==> src/rtl/control_outs_pkg.sv <==
// ----------------------------------------------------------------------------
// Module  : control_outs_pkg
// Purpose : Shared definitions for the host-link framing logic: instruction
//           opcodes (bits [7:5] of the first frame byte), activemods bit
//           positions, framer state encodings and a header-byte helper.
//           The command decoder uses the same opcode values.
// Ports   : none (package)
// Rev     : 1.0  initial release
// ----------------------------------------------------------------------------
`default_nettype none

package control_outs_pkg;

  // Instruction opcodes, bits [7:5] of a frame's first byte
  localparam logic [2:0] ACTIVATE_I      = 3'b001;
  localparam logic [2:0] SETDIGITAL_I    = 3'b010;
  localparam logic [2:0] SETANALOG_I     = 3'b011;
  localparam logic [2:0] SAMPLEANALOG_I  = 3'b100;
  localparam logic [2:0] SAMPLEDIGITAL_I = 3'b101;

  // activemods bit positions
  localparam int MOD_ADC0 = 0;
  localparam int MOD_ADC1 = 1;
  localparam int MOD_ADC2 = 2;
  localparam int MOD_ADC3 = 3;
  localparam int MOD_DIN  = 4;
  localparam int NUM_MODS = 5;

  // Framer state encodings
  localparam logic [1:0] ST_IDLE = 2'd0;
  localparam logic [1:0] ST_SEL  = 2'd1;
  localparam logic [1:0] ST_SEND = 2'd2;

  // Header byte: {op[2:0], ch[1:0], seq[1:0], ovr}
  function automatic logic [7:0] make_hdr(input logic [2:0] op, input logic [1:0] ch,
                                          input logic [1:0] seq, input logic ovr);
    return {op, ch, seq, ovr};
  endfunction

endpackage

`default_nettype wire

==> src/rtl/control_prio_enc.sv <==
// ----------------------------------------------------------------------------
// Module  : control_prio_enc
// Purpose : 5-bit lowest-set-bit priority encoder.
// Ports   : req   in  5  request vector (bit 0 has highest priority)
//           idx   out 3  index of lowest set bit (0 when none set)
//           valid out 1  at least one request bit set
// Rev     : 1.0  initial release
// ----------------------------------------------------------------------------
`default_nettype none

module control_prio_enc
  import control_outs_pkg::*;
(
  input  logic [NUM_MODS-1:0] req,
  output logic [2:0]          idx,
  output logic                valid
);

  // Scan from the top down so the lowest set bit is the last one written.
  always_comb begin
    idx   = 3'd0;
    valid = |req;
    for (int i = NUM_MODS - 1; i >= 0; i--) begin
      if (req[i]) begin
        idx = 3'(i);
      end
    end
  end

endmodule

`default_nettype wire

==> src/rtl/control_outs.sv <==
// ----------------------------------------------------------------------------
// Module  : control_outs
// Purpose : TX-side framer for the host link. On sample_tick it snapshots the
//           enabled sources and pushes one tagged frame per source into the
//           TX byte queue (ADC0..ADC3 first, digital input last).
// Ports   : clk, rst           clock, synchronous active-high reset
//           sample_tick  in  1  snapshot request strobe
//           activemods   in  5  source enables ([3:0] ADC, [4] digital)
//           adc0..adc3   in 12  ADC samples
//           din          in  8  digital input port
//           fu_write     in  1  TX queue full
//           pu_write     out 1  push strobe
//           out_write    out 8  byte to push
//           busy         out 1  snapshot being emitted
//           overrun_cnt  out 8  saturating count of dropped ticks
// Rev     : 1.0  initial release
// ----------------------------------------------------------------------------
`default_nettype none

module control_outs
  import control_outs_pkg::*;
(
  input  logic        clk,
  input  logic        rst,
  input  logic        sample_tick,
  input  logic [4:0]  activemods,
  input  logic [11:0] adc0,
  input  logic [11:0] adc1,
  input  logic [11:0] adc2,
  input  logic [11:0] adc3,
  input  logic [7:0]  din,
  input  logic        fu_write,
  output logic        pu_write,
  output logic [7:0]  out_write,
  output logic        busy,
  output logic [7:0]  overrun_cnt
);

  localparam logic [2:0] DIN_IDX = 3'(MOD_DIN);

  logic [1:0]  r_state;
  logic [1:0]  w_next_state;
  logic [4:0]  r_pending;
  logic [11:0] r_adc [4];
  logic [7:0]  r_din;
  logic [1:0]  r_seq;        // seq for the next accepted snapshot
  logic [1:0]  r_snap_seq;   // seq of the snapshot in flight
  logic        r_ovr_pend;   // a tick was dropped since the last accept
  logic        r_snap_ovr;
  logic [1:0]  r_byte_idx;
  logic [2:0]  r_cur;
  logic [7:0]  r_overrun_cnt;

  logic [2:0]  w_sel_idx;
  logic        w_sel_valid;
  logic        w_accept;
  logic        w_drop;
  logic        w_push;
  logic        w_is_din;
  logic        w_last;
  logic [11:0] w_adc;
  logic [7:0]  w_hdr;

  control_prio_enc u_prio (
    .req   (r_pending),
    .idx   (w_sel_idx),
    .valid (w_sel_valid)
  );

  // Any tick outside IDLE is dropped, including the final-push cycle and the
  // trailing SEL cycle.
  assign w_accept = (r_state == ST_IDLE) && sample_tick && (activemods != 5'd0);
  assign w_drop   = (r_state != ST_IDLE) && sample_tick;
  assign w_push   = (r_state == ST_SEND) && !fu_write;
  assign w_is_din = (r_cur == DIN_IDX);
  assign w_last   = w_is_din ? (r_byte_idx == 2'd1) : (r_byte_idx == 2'd2);
  assign w_adc    = r_adc[r_cur[1:0]];
  assign w_hdr    = make_hdr(w_is_din ? SAMPLEDIGITAL_I : SAMPLEANALOG_I,
                             w_is_din ? 2'b00 : r_cur[1:0], r_snap_seq, r_snap_ovr);

  // State register
  always_ff @(posedge clk) begin
    if (rst) begin
      r_state <= ST_IDLE;
    end else begin
      r_state <= w_next_state;
    end
  end

  // Next-state logic
  always_comb begin
    w_next_state = r_state;
    case (r_state)
      ST_IDLE: if (w_accept) w_next_state = ST_SEL;
      ST_SEL:  w_next_state = w_sel_valid ? ST_SEND : ST_IDLE;
      ST_SEND: if (w_push && w_last) w_next_state = ST_SEL;
      default: w_next_state = ST_IDLE;
    endcase
  end

  // Snapshot and frame datapath
  always_ff @(posedge clk) begin
    if (rst) begin
      r_pending     <= 5'd0;
      for (int i = 0; i < 4; i++) r_adc[i] <= 12'd0;
      r_din         <= 8'd0;
      r_seq         <= 2'd0;
      r_snap_seq    <= 2'd0;
      r_ovr_pend    <= 1'b0;
      r_snap_ovr    <= 1'b0;
      r_byte_idx    <= 2'd0;
      r_cur         <= 3'd0;
      r_overrun_cnt <= 8'd0;
    end else begin
      if (w_accept) begin
        r_pending  <= activemods;
        r_adc[0]   <= adc0;
        r_adc[1]   <= adc1;
        r_adc[2]   <= adc2;
        r_adc[3]   <= adc3;
        r_din      <= din;
        r_snap_seq <= r_seq;
        r_seq      <= r_seq + 2'd1;
        r_snap_ovr <= r_ovr_pend;
        r_ovr_pend <= 1'b0;
      end
      if (w_drop) begin
        r_ovr_pend <= 1'b1;
        if (r_overrun_cnt != 8'hFF) r_overrun_cnt <= r_overrun_cnt + 8'd1;
      end
      if (r_state == ST_SEL) begin
        r_cur      <= w_sel_idx;
        r_byte_idx <= 2'd0;
      end
      if (w_push) begin
        if (w_last) begin
          r_pending <= r_pending & ~(5'b00001 << r_cur);
        end else begin
          r_byte_idx <= r_byte_idx + 2'd1;
        end
      end
    end
  end

  // Outputs: out_write depends only on registers, so it holds during stalls.
  always_comb begin
    pu_write    = 1'b0;
    out_write   = 8'h00;
    busy        = (r_state != ST_IDLE);
    overrun_cnt = r_overrun_cnt;
    if (r_state == ST_SEND) begin
      pu_write = !fu_write;
      case (r_byte_idx)
        2'd0:    out_write = w_hdr;
        2'd1:    out_write = w_is_din ? r_din : {4'h0, w_adc[11:8]};
        default: out_write = w_adc[7:0];
      endcase
    end
  end

endmodule

`default_nettype wire

==> config.mk <==
export PLATFORM = asap7
export DESIGN_NAME = control_outs
export DESIGN_NICKNAME = d
export VERILOG_FILES = /design/src/rtl/control_outs_pkg.sv /design/src/rtl/control_prio_enc.sv /design/src/rtl/control_outs.sv
export SDC_FILE = /design/constraint.sdc
export NUM_CORES = 1
export LEC_CHECK = 0
export BUFFER_PORTS_ARGS = -buffer_cell BUFx2_ASAP7_75t_R
export CORE_MARGIN = 1.5
export CORE_UTILIZATION = 38
export CORNER = WC
export DETAILED_ROUTE_END_ITERATION = 10
export PLACE_DENSITY = 0.61
export SLEW_MARGIN = 25
export SYNTH_ARGS = -nofsm -noshare
export SYNTH_HDL_FRONTEND = slang
export SYNTH_SLANG_ARGS = --single-unit
==> constraint.sdc <==
# times in ps, capacitances in fF
create_clock -name clk -period 490 [get_ports clk]
set_clock_uncertainty 15 [all_clocks]
set_input_delay 98 -clock clk [delete_from_list [all_inputs] [get_ports clk]]
set_output_delay 98 -clock clk [all_outputs]
set_load 10 [all_outputs]
==> load_flow_metrics.sql, run 1 <==
INSERT INTO impl_metrics (metric_group, metric, value, unit) VALUES
('worst_setup_path', 'worst_path_largest_cell_delay', '104', 'ps'),
('clock_network', 'clock_sink_count', '84', ''),
('clock_network', 'number_of_buffers_created_by_cts', '9', ''),
('floorplanning', 'ports', '83', ''),
('route', 'drt_iter0_markers', '129', ''),
('worst_setup_path', 'timing.critical_path.to_type', 'output port', ''),
('logic_synthesis', 'mappedNetlistNets', '517', ''),
('sta', 'setup_viol', '8', ''),
('cells_and_area', 'finish.net_count', '604', ''),
('grt', 'grt_util_m2', '16.3', '%'),
('cells_and_area', 'drive_above_1_share', '39.3', '%'),
('sta', 'setup_slack', '-99.1', 'ps'),
('route', 'routedWlPerCell', '2.07', 'um'),
('route', 'detailroute.via_count', '4232', ''),
('floorplanning', 'die-area', '236', 'um2'),
('sta', 'period_minus_slack', '589', 'ps'),
('worst_setup_path', 'worst-path-buf-inv', '3', ''),
('placed_design', 'placement.cell_area', '66.2', 'um2'),
('power', 'cellPowerDensity', '5610', 'nW/um2'),
('route', 'ant_nets', '0', ''),
('clock_network', 'htree_num_levels', '3', ''),
('sta', 'fin_hold_ws', '13.8', 'ps'),
('placed_design', 'dp_hpwl', '1010', 'um'),
('status', 'failed_checks', 'negative setup slack', ''),
('power', 'power.ir.vdd_worst', '1560', 'uV'),
('sta', 'max_slew.worst_pin.slew', '119', 'ps'),
('cells_and_area', 'post-route-util', '46.6', '%'),
('floorplanning', 'die_y', '15.4', 'um'),
('grt', 'globalRouteOverflowTotal', '0', ''),
('logic_synthesis', 'unique_masters_post_synth', '32', ''),
('floorplanning', 'num_rows', '45', ''),
('grt', 'groute.layer.m3.usage', '11.9', '%'),
('logic_synthesis', 'netlist_instances', '452', ''),
('cells_and_area', 'design_area', '69.7', 'um2'),
('status', 'outcome', 'finished with violations', ''),
('logic_synthesis', 'yosysWarnings', '1', ''),
('floorplanning', 'die_w', '15.4', 'um'),
('sta', 'timing.fmax', '1700', 'MHz'),
('logic_synthesis', 'ys_seq_elements', '84', ''),
('power', 'total_leakage_power', '0.906', 'uW'),
('worst_setup_path', 'critical_path.cell_chain', 'BUFx12f > BUFx6f > OA21x2 > OA21x2 > AO32x1 > AO21x2 > BUFx6f', ''),
('clock_network', 'tritoncts_clock_tree', 'done', ''),
('worst_setup_path', 'arrival', '476', 'ps'),
('grt', 'grt_pass1_vias', '4008', ''),
('grt', 'grt.m4_usage', '2.73', '%'),
('logic_synthesis', 'synth_xor_xnor_area_share', '1.65', '%'),
('worst_hold_path', 'hold_path_class', 'in -> reg', ''),
('cells_and_area', 'areaGrowthSynthToFinish', '19.8', '%'),
('grt', 'global_route_total_usage_across_every_layer', '6.84', '%'),
('sta', 'timing.slew.headroom', '62.7', '%'),
('cells_and_area', 'antenna_cells', '0', ''),
('logic_synthesis', 'synthSimpleGateAreaFrac', '16.7', '%'),
('sta', 'min_period_over_period', '120', '%'),
('clock_network', 'clock_latency', '94', 'ps'),
('floorplanning', 'core_region_area', '150', 'um2'),
('logic_synthesis', 'post_synthesis_cell_area', '58.2', 'um2'),
('placed_design', 'globalplace.congestion', '0.554', ''),
('worst_setup_path', 'worst_setup_path_start_kind', 'flop', ''),
('cells_and_area', 'final.fill_count', '794', ''),
('grt', 'grt_first_pass_wirelength', '2010', 'um'),
('cells_and_area', 'multi_input_comb_area', '27.1', 'um2'),
('worst_setup_path', 'reg2reg_depth', '6', ''),
('worst_hold_path', 'worst_hold_path.endpoint', 'r_adc[3][9]', ''),
('route', 'vias_per_cell', '6.68', ''),
('sta', 'fin_setup_tns', '-739', 'ps'),
('grt', 'grt_start_max_net_pins', '49', ''),
('worst_hold_path', 'cells_on_worst_hold_path', '2', ''),
('job', 'max-cap-violations', '0', ''),
('logic_synthesis', 'synth_area_per_cell', '0.129', 'um2'),
('worst_setup_path', 'critical_path_class', 'reg -> out', ''),
('placed_design', 'placement.io_buffers', '82', '');
## worst reg2reg max path, delay by kind of cell (launching register included)
kind | cells | stage delay, ps
buffers and inverters | 3 | 132
flip-flops | 1 | 90
AO/OA/AOI/OAI | 1 | 71
AND/OR/NAND/NOR | 2 | 136
## routing by layer
metal	share of wire [%]	routed length, um	vias to the layer above
M7	0	0	-
M6	0	0	0
M5	4.9	65	0
M4	8.3	109	55
M3	43	560	205
M2	44	579	2248
M1	-	-	1724
## kinds of logic (layout without fill, tap and decap cells)
family | count (synthesis) | after routing
compound gates | 137 | 137
xor+xnor | 6 | 6
buf+inv | 120 | 212
flops | 84 | 84
simple gates | 105 | 105
## cell usage after synthesis, drive strengths merged
master,instances,area [um2]
NOR2,5,0.437
OR2,1,0.0875
OA211,28,3.27
AOI211,1,0.175
AO21,17,1.49
INV,86,3.81
XNOR2,6,0.962
NAND2,32,2.86
OR5,1,0.117
AO22,56,7.35
AND4,6,0.612
DFFHQN,84,24.5
AOI221,2,0.408
AND5,5,0.583
OA21,18,1.84
BUF,34,2.84
AND3,7,0.612
AND2,23,2.01
OR4,7,0.714
AO221,1,0.146
OAI22,4,0.583
OR3,17,1.50
NOR3,1,0.160
AOI21,4,0.467
OAI21,1,0.117
AO32,5,0.583
## layout by cell type, fill, tap and decap left out, types with 6 or more instances in the layout
cell and count:
BUFx2 91, INVx1 82, DFFHQNx1 82, AO22x1 56, NAND2x1 31, OA211x2 28
AND2x2 23, OA21x2 18, OR3x1 16, AO21x1 13, BUFx6f 12, BUFx4 9
AND3x1 7, OR4x1 7, AND4x1 6, XNOR2x2 6
## worst max path at each step
stage,to,from,cells after the start
6_report,out_write[1],flop,7
5_1_grt,out_write[3],flop,8
3_5_place_dp,out_write[6],flop,7
2_1_floorplan,out_write[5],flop,6
4_1_cts,out_write[1],flop,7
3_3_place_gp,out_write[6],flop,7
## state kept, by name, indices dropped and copies added (netlist names), named ones only
| signal | flops |
|---|---|
| r_pending | 5 |
| r_byte_idx | 2 |
| r_snap_ovr | 1 |
| r_seq | 2 |
| r_snap_seq | 2 |
| r_din | 8 |
| r_adc | 48 |
| r_state | 2 |
| overrun_cnt | 8 |
| r_ovr_pend | 1 |
| r_cur | 3 |
## stage by stage
stage / setup WS [ps] / cells
final: -99.1 / 634
after global routing: -115 / 634
after global placement: -14.5 / 614
after detailed placement: -16.4 / 614
after CTS: -100 / 631
after floorplan: 4.22 / 452
## where the power goes
group          total (uW)  internal [uW]  switching, uW  leakage, uW
Combinational        83.8           42.1           41.1        0.640
Sequential            189            180           8.35        0.226
Clock                 119           65.6           53.4       0.0404
Total                 392            288            103        0.906
## repair_timing
action | 4_1_cts | 5_1_grt
gates cloned | 0 | 0
setup buffers | 1 | 3
setup endpoints to repair | 9 | 10
resized for setup | 31 | 2
## layout make-up
class,count,area share (%)
flip-flops and latches,84,35.2
clock buffers,15,3.03
well taps,90,3.76
inverters,86,5.50
clock inverters,1,0.105
multi-input cells,248,38.9
repair buffers,110,13.5
No activity file was read; power rests on OpenSTA's default activity.
==> inputs of run 2 (changes only) <==
CORE_UTILIZATION = 40   (was 38)
GPL_TIMING_DRIVEN = 0   (was default)
PLACE_DENSITY = 0.63   (was 0.61)
==> run 2 against run 1 <==
The flow still finishes with violations (negative setup slack). Via count increased by 2.9%. Clock power decreased by 25%. Non-clock buffer count increased by 17. Sequential share of layout area decreased by 0.62 points. Combinational power increased by 7.8%. Flip-flop and latch count unchanged. First-iteration DRC count decreased by 41%. Core utilization increased by 2.9 points. Hold slack improved by 2.0 ps.
==> load_flow_metrics.sql, run 2 (same netlist as run 1, synthesis figures left out) <==
INSERT INTO impl_metrics (metric_group, metric, value, unit) VALUES
('sta', 'max_slew.worst_pin.slew', '122', 'ps'),
('worst_setup_path', 'critical_path_class', 'reg -> out', ''),
('worst_setup_path', 'worstPathRequired', '377', 'ps'),
('grt', 'grt_pass1_vias', '4103', ''),
('grt', 'global_route_total_usage_across_every_layer', '7.13', '%'),
('floorplanning', 'die_y', '15.1', 'um'),
('power', 'switching_share', '27.7', '%'),
('sta', 'timing.final.hold_violations', '0', ''),
('floorplanning', 'ports', '83', ''),
('route', 'ant_nets', '0', ''),
('worst_setup_path', 'worst_path_largest_cell_delay', '84', 'ps'),
('sta', 'slew_viols_final', '0', ''),
('sta', 'timing.slew.headroom', '62.0', '%'),
('worst_hold_path', 'hold_path_startpoint', 'adc3[3]', ''),
('worst_hold_path', 'hold_path_class', 'in -> reg', ''),
('cells_and_area', 'largest_register_ffs', '48', ''),
('route', 'wl_m3', '571', 'um'),
('floorplanning', 'die-area', '227', 'um2'),
('worst_setup_path', 'worst_setup_path_start_kind', 'flop', ''),
('sta', 'setup_viol', '8', ''),
('route', 'detail_route.wirelength', '1330', 'um'),
('worst_setup_path', 'arrival', '476', 'ps'),
('clock_network', 'ctsRootBufferMaster', 'BUFx4', ''),
('route', 'm4RoutedLength', '107', 'um'),
('sta', 'rsz0062_at_grt', 'yes', ''),
('route', 'drt-m2-wl', '590', 'um'),
('clock_network', 'number_of_buffers_created_by_cts', '9', ''),
('floorplanning', 'initial_utilization', '40.7', '%'),
('clock_network', 'cts-hold-fix-buffers', '0', ''),
('sta', 'timing.fmax', '1700', 'MHz'),
('clock_network', 'htree_num_levels', '3', ''),
('worst_setup_path', 'slowest_cell_on_the_critical_path', 'DFFHQNx1', ''),
('placed_design', 'globalplace.congestion', '0.557', ''),
('placed_design', 'dp_hpwl', '1010', 'um'),
('grt', 'grt_first_pass_wirelength', '2060', 'um'),
('worst_setup_path', 'reg2reg_depth', '6', ''),
('worst_setup_path', 'critPathMaxFanout', '7', ''),
('status', 'outcome', 'finished with violations', ''),
('power', 'power.ir.vdd_worst', '1540', 'uV'),
('route', 'detailroute.via_count', '4354', ''),
('grt', 'globalRouteOverflowTotal', '0', ''),
('clock_network', 'path_clk_slew', '36', 'ps'),
('route', 'drt_first_pass_iters', '4', ''),
('route', 'routedWlPerCell', '2.05', 'um'),
('worst_setup_path', 'timing.reg2reg.setup_slack', '16', 'ps'),
('clock_network', 'clock_sink_count', '84', ''),
('grt', 'grt_start_max_net_pins', '13', ''),
('route', 'vias_per_cell', '6.72', ''),
('cells_and_area', 'antenna_cells', '0', ''),
('job', 'max-cap-violations', '0', ''),
('cells_and_area', 'drive_above_1_share', '41.6', '%'),
('clock_network', 'clock_latency', '94', 'ps'),
('worst_setup_path', 'critical_path.cell_chain', 'BUFx6f > BUFx12f > OA211x2 > OR3x1 > OA211x2 > BUFx2 > BUFx6f', ''),
('cells_and_area', 'final_cell_mix', 'BUFx2 (95), DFFHQNx1 (84), INVx1 (78)', ''),
('floorplanning', 'num_rows', '44', ''),
('power', 'comb_power_share', '24.6', '%'),
('cells_and_area', 'layout.cells.most_common', 'BUFx2', ''),
('power', 'power.internal', '265', 'uW'),
('sta', 'min_period_over_period', '120', '%'),
('worst_hold_path', 'cells_on_worst_hold_path', '2', ''),
('power', 'power.net_switching', '102', 'uW'),
('worst_setup_path', 'cp_top_family', 'buffers and inverters', ''),
('cells_and_area', 'areaGrowthSynthToFinish', '21.8', '%'),
('placed_design', 'placement.io_buffers', '81', ''),
('sta', 'setup_slack', '-99.2', 'ps'),
('cells_and_area', 'max_flop_register', 'r_adc', ''),
('worst_setup_path', 'regToRegEndpoint', 'r_pending[3]', ''),
('clock_network', 'tritoncts_clock_tree', 'done', ''),
('route', 'drc_errors', '0', ''),
('floorplanning', 'core_region_area', '143', 'um2'),
('power', 'power_frac_seq', '51.2', '%'),
('route', 'drt_iter0_markers', '76', ''),
('worst_setup_path', 'worst-path-buf-inv', '4', ''),
('floorplanning', 'die_w', '15.1', 'um'),
('worst_hold_path', 'worst_hold_path.endpoint', 'r_adc[3][3]', ''),
('sta', 'fin_setup_tns', '-752', 'ps'),
('power', 'power_frac_clock', '24.2', '%'),
('sta', 'period_minus_slack', '589', 'ps'),
('power', 'total_leakage_power', '0.946', 'uW'),
('worst_setup_path', 'regToRegStartpoint', 'r_cur[1]', ''),
('clock_network', 'clk_path_buf_depth', '2', ''),
('status', 'failed_checks', 'negative setup slack', ''),
('cells_and_area', 'finish.net_count', '621', ''),
('power', 'cellPowerDensity', '5190', 'nW/um2'),
('worst_setup_path', 'timing.critical_path.to_type', 'output port', ''),
('cells_and_area', 'post-route-util', '49.6', '%');
-- run 2: cell types whose count changed in the layout (fill, tap and decap cells not counted), sizes merged --
cell and change:
BUF +16
-- run 2: routing by layer --
layer | GRT usage [%] | vias up | part of all wire (%)
M2 | 17.0 | 2312 | 44
M7 | 0 | - | 0
M6 | 0 | 0 | 0
M5 | 2.35 | 0 | 4.4
M4 | 2.96 | 53 | 8.1
M3 | 12.7 | 232 | 43
M1 | - | 1757 | -
-- run 2: cell type report --
type                       count  area [um2]
clock inverter                 1      0.0729
fill                         772        72.2
tap                           88        2.57
multi-input combinational    248        27.2
inverter                      86        3.92
timing repair buffer          93        7.77
sequential                    84        24.5
buffer                        34        3.47
clock buffer                  14        1.41
-- run 2: worst max path at each step --
stage | startpoint | end | slack (ps) | cells after the start
after floorplan | flop | out_write[5] | 4 | 6
final | flop | out_write[5] | -99 | 7
after global routing | flop | out_write[3] | -117 | 8
after detailed placement | flop | out_write[5] | -46 | 7
after global placement | flop | out_write[5] | -46 | 7
after CTS | flop | out_write[7] | -104 | 7
-- run 2: timing repair --
action,in CTS,in global routing
setup buffers,5,4
pin swaps,13,8
endpoints found under the setup margin,9,11
gates cloned,2,1
resized for setup,45,15
-- run 2: power groups by stage --
stage	Sequential [uW]	Clock (uW)	Combinational, uW
2_1_floorplan	194	0	65.6
3_3_place_gp	195	0	81.7
3_5_place_dp	195	0	82.1
4_1_cts	188	90.4	88.9
5_1_grt	189	95.7	95.0
6_report	188	89.0	90.3
-- run 2: metrics by stage --
stage	total power, uW	area [um2]	instances	hold WS [ps]	setup slack [ps]
2_1_floorplan	259	58.3	452	60.4	4.22
3_3_place_gp	277	66.8	621	63.8	-46.0
3_5_place_dp	277	66.8	621	64.4	-46.1
4_1_cts	368	70.1	643	12.7	-104
5_1_grt	380	70.9	648	8.01	-117
6_report	368	70.9	648	15.9	-99.2
==> inputs of run 3 (changes only) <==
CELL_PAD_IN_SITES_DETAIL_PLACEMENT = 1   (was default)
CELL_PAD_IN_SITES_GLOBAL_PLACEMENT = 2   (was default)
CORE_UTILIZATION = 36   (was 40)
PLACE_DENSITY = 0.82   (was 0.63)
==> run 3 against run 2 <==
Die area increased by 8.8%. Fmax fell by 1.1%. Hold slack worse by 4.3 ps. Via count up 0.92%. Total power up 6.5%. Register-to-register slack about the same. Cell area is 1.3% higher. Setup slack worse by 6.8 ps. The run still ends with negative setup slack unresolved.
==> load_flow_metrics.sql, run 3 (same netlist as run 1, synthesis figures left out) <==
INSERT INTO impl_metrics (metric_group, metric, value, unit) VALUES
('power', 'power.ir.vdd_worst', '1640', 'uV'),
('route', 'routedWlPerCell', '2.19', 'um'),
('grt', 'global_route_total_usage_across_every_layer', '7.09', '%'),
('worst_setup_path', 'critical_path.most_common_cell', 'BUFx6f', ''),
('worst_hold_path', 'hold_path_class', 'in -> reg', ''),
('floorplanning', 'die_w', '15.7', 'um'),
('floorplanning', 'num_rows', '46', ''),
('worst_setup_path', 'arrival', '483', 'ps'),
('power', 'switching_share', '27.7', '%'),
('sta', 'fin_setup_tns', '-778', 'ps'),
('clock_network', 'number_of_buffers_created_by_cts', '9', ''),
('worst_setup_path', 'regToRegStartpoint', 'r_byte_idx[1]', ''),
('clock_network', 'clock_latency', '96', 'ps'),
('sta', 'fin_hold_ws', '11.6', 'ps'),
('worst_setup_path', 'regToRegEndpoint', 'r_pending[3]', ''),
('worst_setup_path', 'reg2reg_depth', '6', ''),
('worst_setup_path', 'worst-path-buf-inv', '3', ''),
('grt', 'grt_first_pass_wirelength', '2200', 'um'),
('cells_and_area', 'layout.cells.most_common', 'BUFx2', ''),
('grt', 'grt_start_max_net_pins', '15', ''),
('route', 'drt_first_pass_iters', '4', ''),
('placed_design', 'dp_hpwl', '1100', 'um'),
('worst_setup_path', 'timing.reg2reg.setup_slack', '16', 'ps'),
('route', 'vias_per_cell', '6.67', ''),
('worst_setup_path', 'slowest_cell_on_the_critical_path', 'DFFHQNx1', ''),
('sta', 'max_slew.worst_pin.slew', '116', 'ps'),
('placed_design', 'dpl_worst_slack', '-49.5', 'ps'),
('grt', 'globalRouteOverflowTotal', '0', ''),
('cells_and_area', 'multi_input_comb_area', '27.3', 'um2'),
('cells_and_area', 'max_flop_register', 'r_adc', ''),
('status', 'outcome', 'finished with violations', ''),
('sta', 'min_period_over_period', '122', '%'),
('worst_setup_path', 'worst_path_largest_cell_delay', '85', 'ps'),
('worst_setup_path', 'critical_path_class', 'reg -> out', ''),
('cells_and_area', 'finish.net_count', '627', ''),
('cells_and_area', 'drive_above_1_share', '42.0', '%'),
('clock_network', 'path_clk_slew', '41', 'ps'),
('cells_and_area', 'largest_register_ffs', '48', ''),
('floorplanning', 'ports', '83', ''),
('placed_design', 'globalplace.congestion', '0.563', ''),
('sta', 'rsz0062_at_grt', 'yes', ''),
('sta', 'timing.fmax', '1680', 'MHz'),
('worst_setup_path', 'timing.critical_path.to_type', 'output port', ''),
('worst_setup_path', 'timing.critical_path.depth', '8', ''),
('worst_setup_path', 'worstPathRequired', '377', 'ps'),
('worst_setup_path', 'critPathMaxFanout', '6', ''),
('sta', 'timing.final.hold_violations', '0', ''),
('power', 'power.net_switching', '109', 'uW'),
('power', 'total_leakage_power', '0.954', 'uW'),
('power', 'comb_power_share', '23.3', '%'),
('cells_and_area', 'areaGrowthSynthToFinish', '23.4', '%'),
('floorplanning', 'die-area', '247', 'um2'),
('sta', 'setup_viol', '8', ''),
('route', 'ant_nets', '0', ''),
('placed_design', 'place_inst', '625', ''),
('power', 'power.internal', '282', 'uW'),
('floorplanning', 'core_region_area', '158', 'um2'),
('clock_network', 'tritoncts_clock_tree', 'done', ''),
('route', 'detailroute.via_count', '4394', ''),
('cells_and_area', 'final.fill_count', '1055', ''),
('sta', 'period_minus_slack', '596', 'ps'),
('floorplanning', 'die_y', '15.7', 'um'),
('sta', 'timing.slew.headroom', '63.7', '%'),
('clock_network', 'clock_sink_count', '84', ''),
('worst_setup_path', 'critical_path.cell_chain', 'BUFx6f > BUFx4f > NAND2x1 > OA211x2 > OR3x1 > AND5x1 > AO21x2 > BUFx6f', ''),
('route', 'drc_errors', '0', ''),
('worst_setup_path', 'cp_top_family', 'buffers and inverters', ''),
('cells_and_area', 'final_cell_mix', 'BUFx2 (100), DFFHQNx1 (84), INVx1 (80)', ''),
('floorplanning', 'initial_utilization', '36.9', '%'),
('cells_and_area', 'stdcell_count', '659', ''),
('power', 'power_frac_clock', '28.7', '%'),
('cells_and_area', 'antenna_cells', '0', ''),
('clock_network', 'cts-hold-fix-buffers', '0', ''),
('worst_setup_path', 'worst_setup_path_start_kind', 'flop', ''),
('status', 'failed_checks', 'negative setup slack', ''),
('power', 'cellPowerDensity', '5450', 'nW/um2'),
('sta', 'slew_viols_final', '0', ''),
('worst_setup_path', 'crit_path_end', 'out_write[2]', ''),
('route', 'detail_route.wirelength', '1440', 'um'),
('job', 'max-cap-violations', '0', ''),
('route', 'drt_iter0_markers', '104', ''),
('clock_network', 'ctsRootBufferMaster', 'BUFx4', ''),
('cells_and_area', 'post-route-util', '45.6', '%'),
('placed_design', 'placement.io_buffers', '81', ''),
('clock_network', 'clk_path_buf_depth', '2', ''),
('cells_and_area', 'layout.area.seq', '24.5', 'um2'),
('sta', 'setup_slack', '-106', 'ps'),
('clock_network', 'htree_num_levels', '3', ''),
('power', 'power_frac_seq', '48.0', '%'),
('grt', 'grt_pass1_vias', '4227', '');
run 3: cell count changes in the layout (fill, tap and decap cells not counted), sizes merged:
cell,change
BUF,+5
INV,+2
run 3: metrics by stage:
step / instance area [um2] / power (uW)
after floorplan: 58.3 / 259
final: 71.8 / 392
after detailed placement: 66.9 / 278
after global placement: 66.9 / 277
after CTS: 71.0 / 391
after global routing: 71.8 / 405
run 3: worst min path at each step:
stage                  start       endpoint  slack (ps)  depth (start not counted)
2_1_floorplan     r_snap_ovr     r_snap_ovr          60                          1
4_1_cts              adc0[7]    r_adc[0][7]           7                          2
5_1_grt              adc0[2]    r_adc[0][2]           1                          2
3_5_place_dp      r_snap_ovr     r_snap_ovr          64                          1
3_3_place_gp   r_snap_seq[1]  r_snap_seq[1]          64                          1
6_report             adc0[7]    r_adc[0][7]          12                          2
run 3: cell type report:
class,instances,area share [%]
Buffer,33,4.65
Clock buffer,13,2.42
Clock inverter,3,0.386
Inverter,86,5.40
Multi-Input combinational cell,248,38.0
Sequential cell,84,34.1
Tap cell,92,3.73
Timing Repair Buffer,100,11.3
run 3: per-layer routing:
layer	up-vias	track usage [%]	wire length, um
M1	1770	-	-
M2	2376	16.5	630
M3	196	12.8	626
M4	52	2.70	119
M5	0	2.76	68
M6	0	0	0
M7	-	0	0
run 3: power by group through the flow:
stage,clock (uW),sequential [uW],combinational [uW]
3_5_place_dp,0,195,82.8
4_1_cts,114,188,88.9
2_1_floorplan,0,194,65.6
5_1_grt,119,189,96.5
6_report,112,188,91.4
3_3_place_gp,0,195,82.0
run 3: timing repair:
action,CTS,global route
pin swaps,1,9
gates cloned,0,3
setup buffers,8,9
resized for setup,47,10
endpoints found under the setup margin,9,14
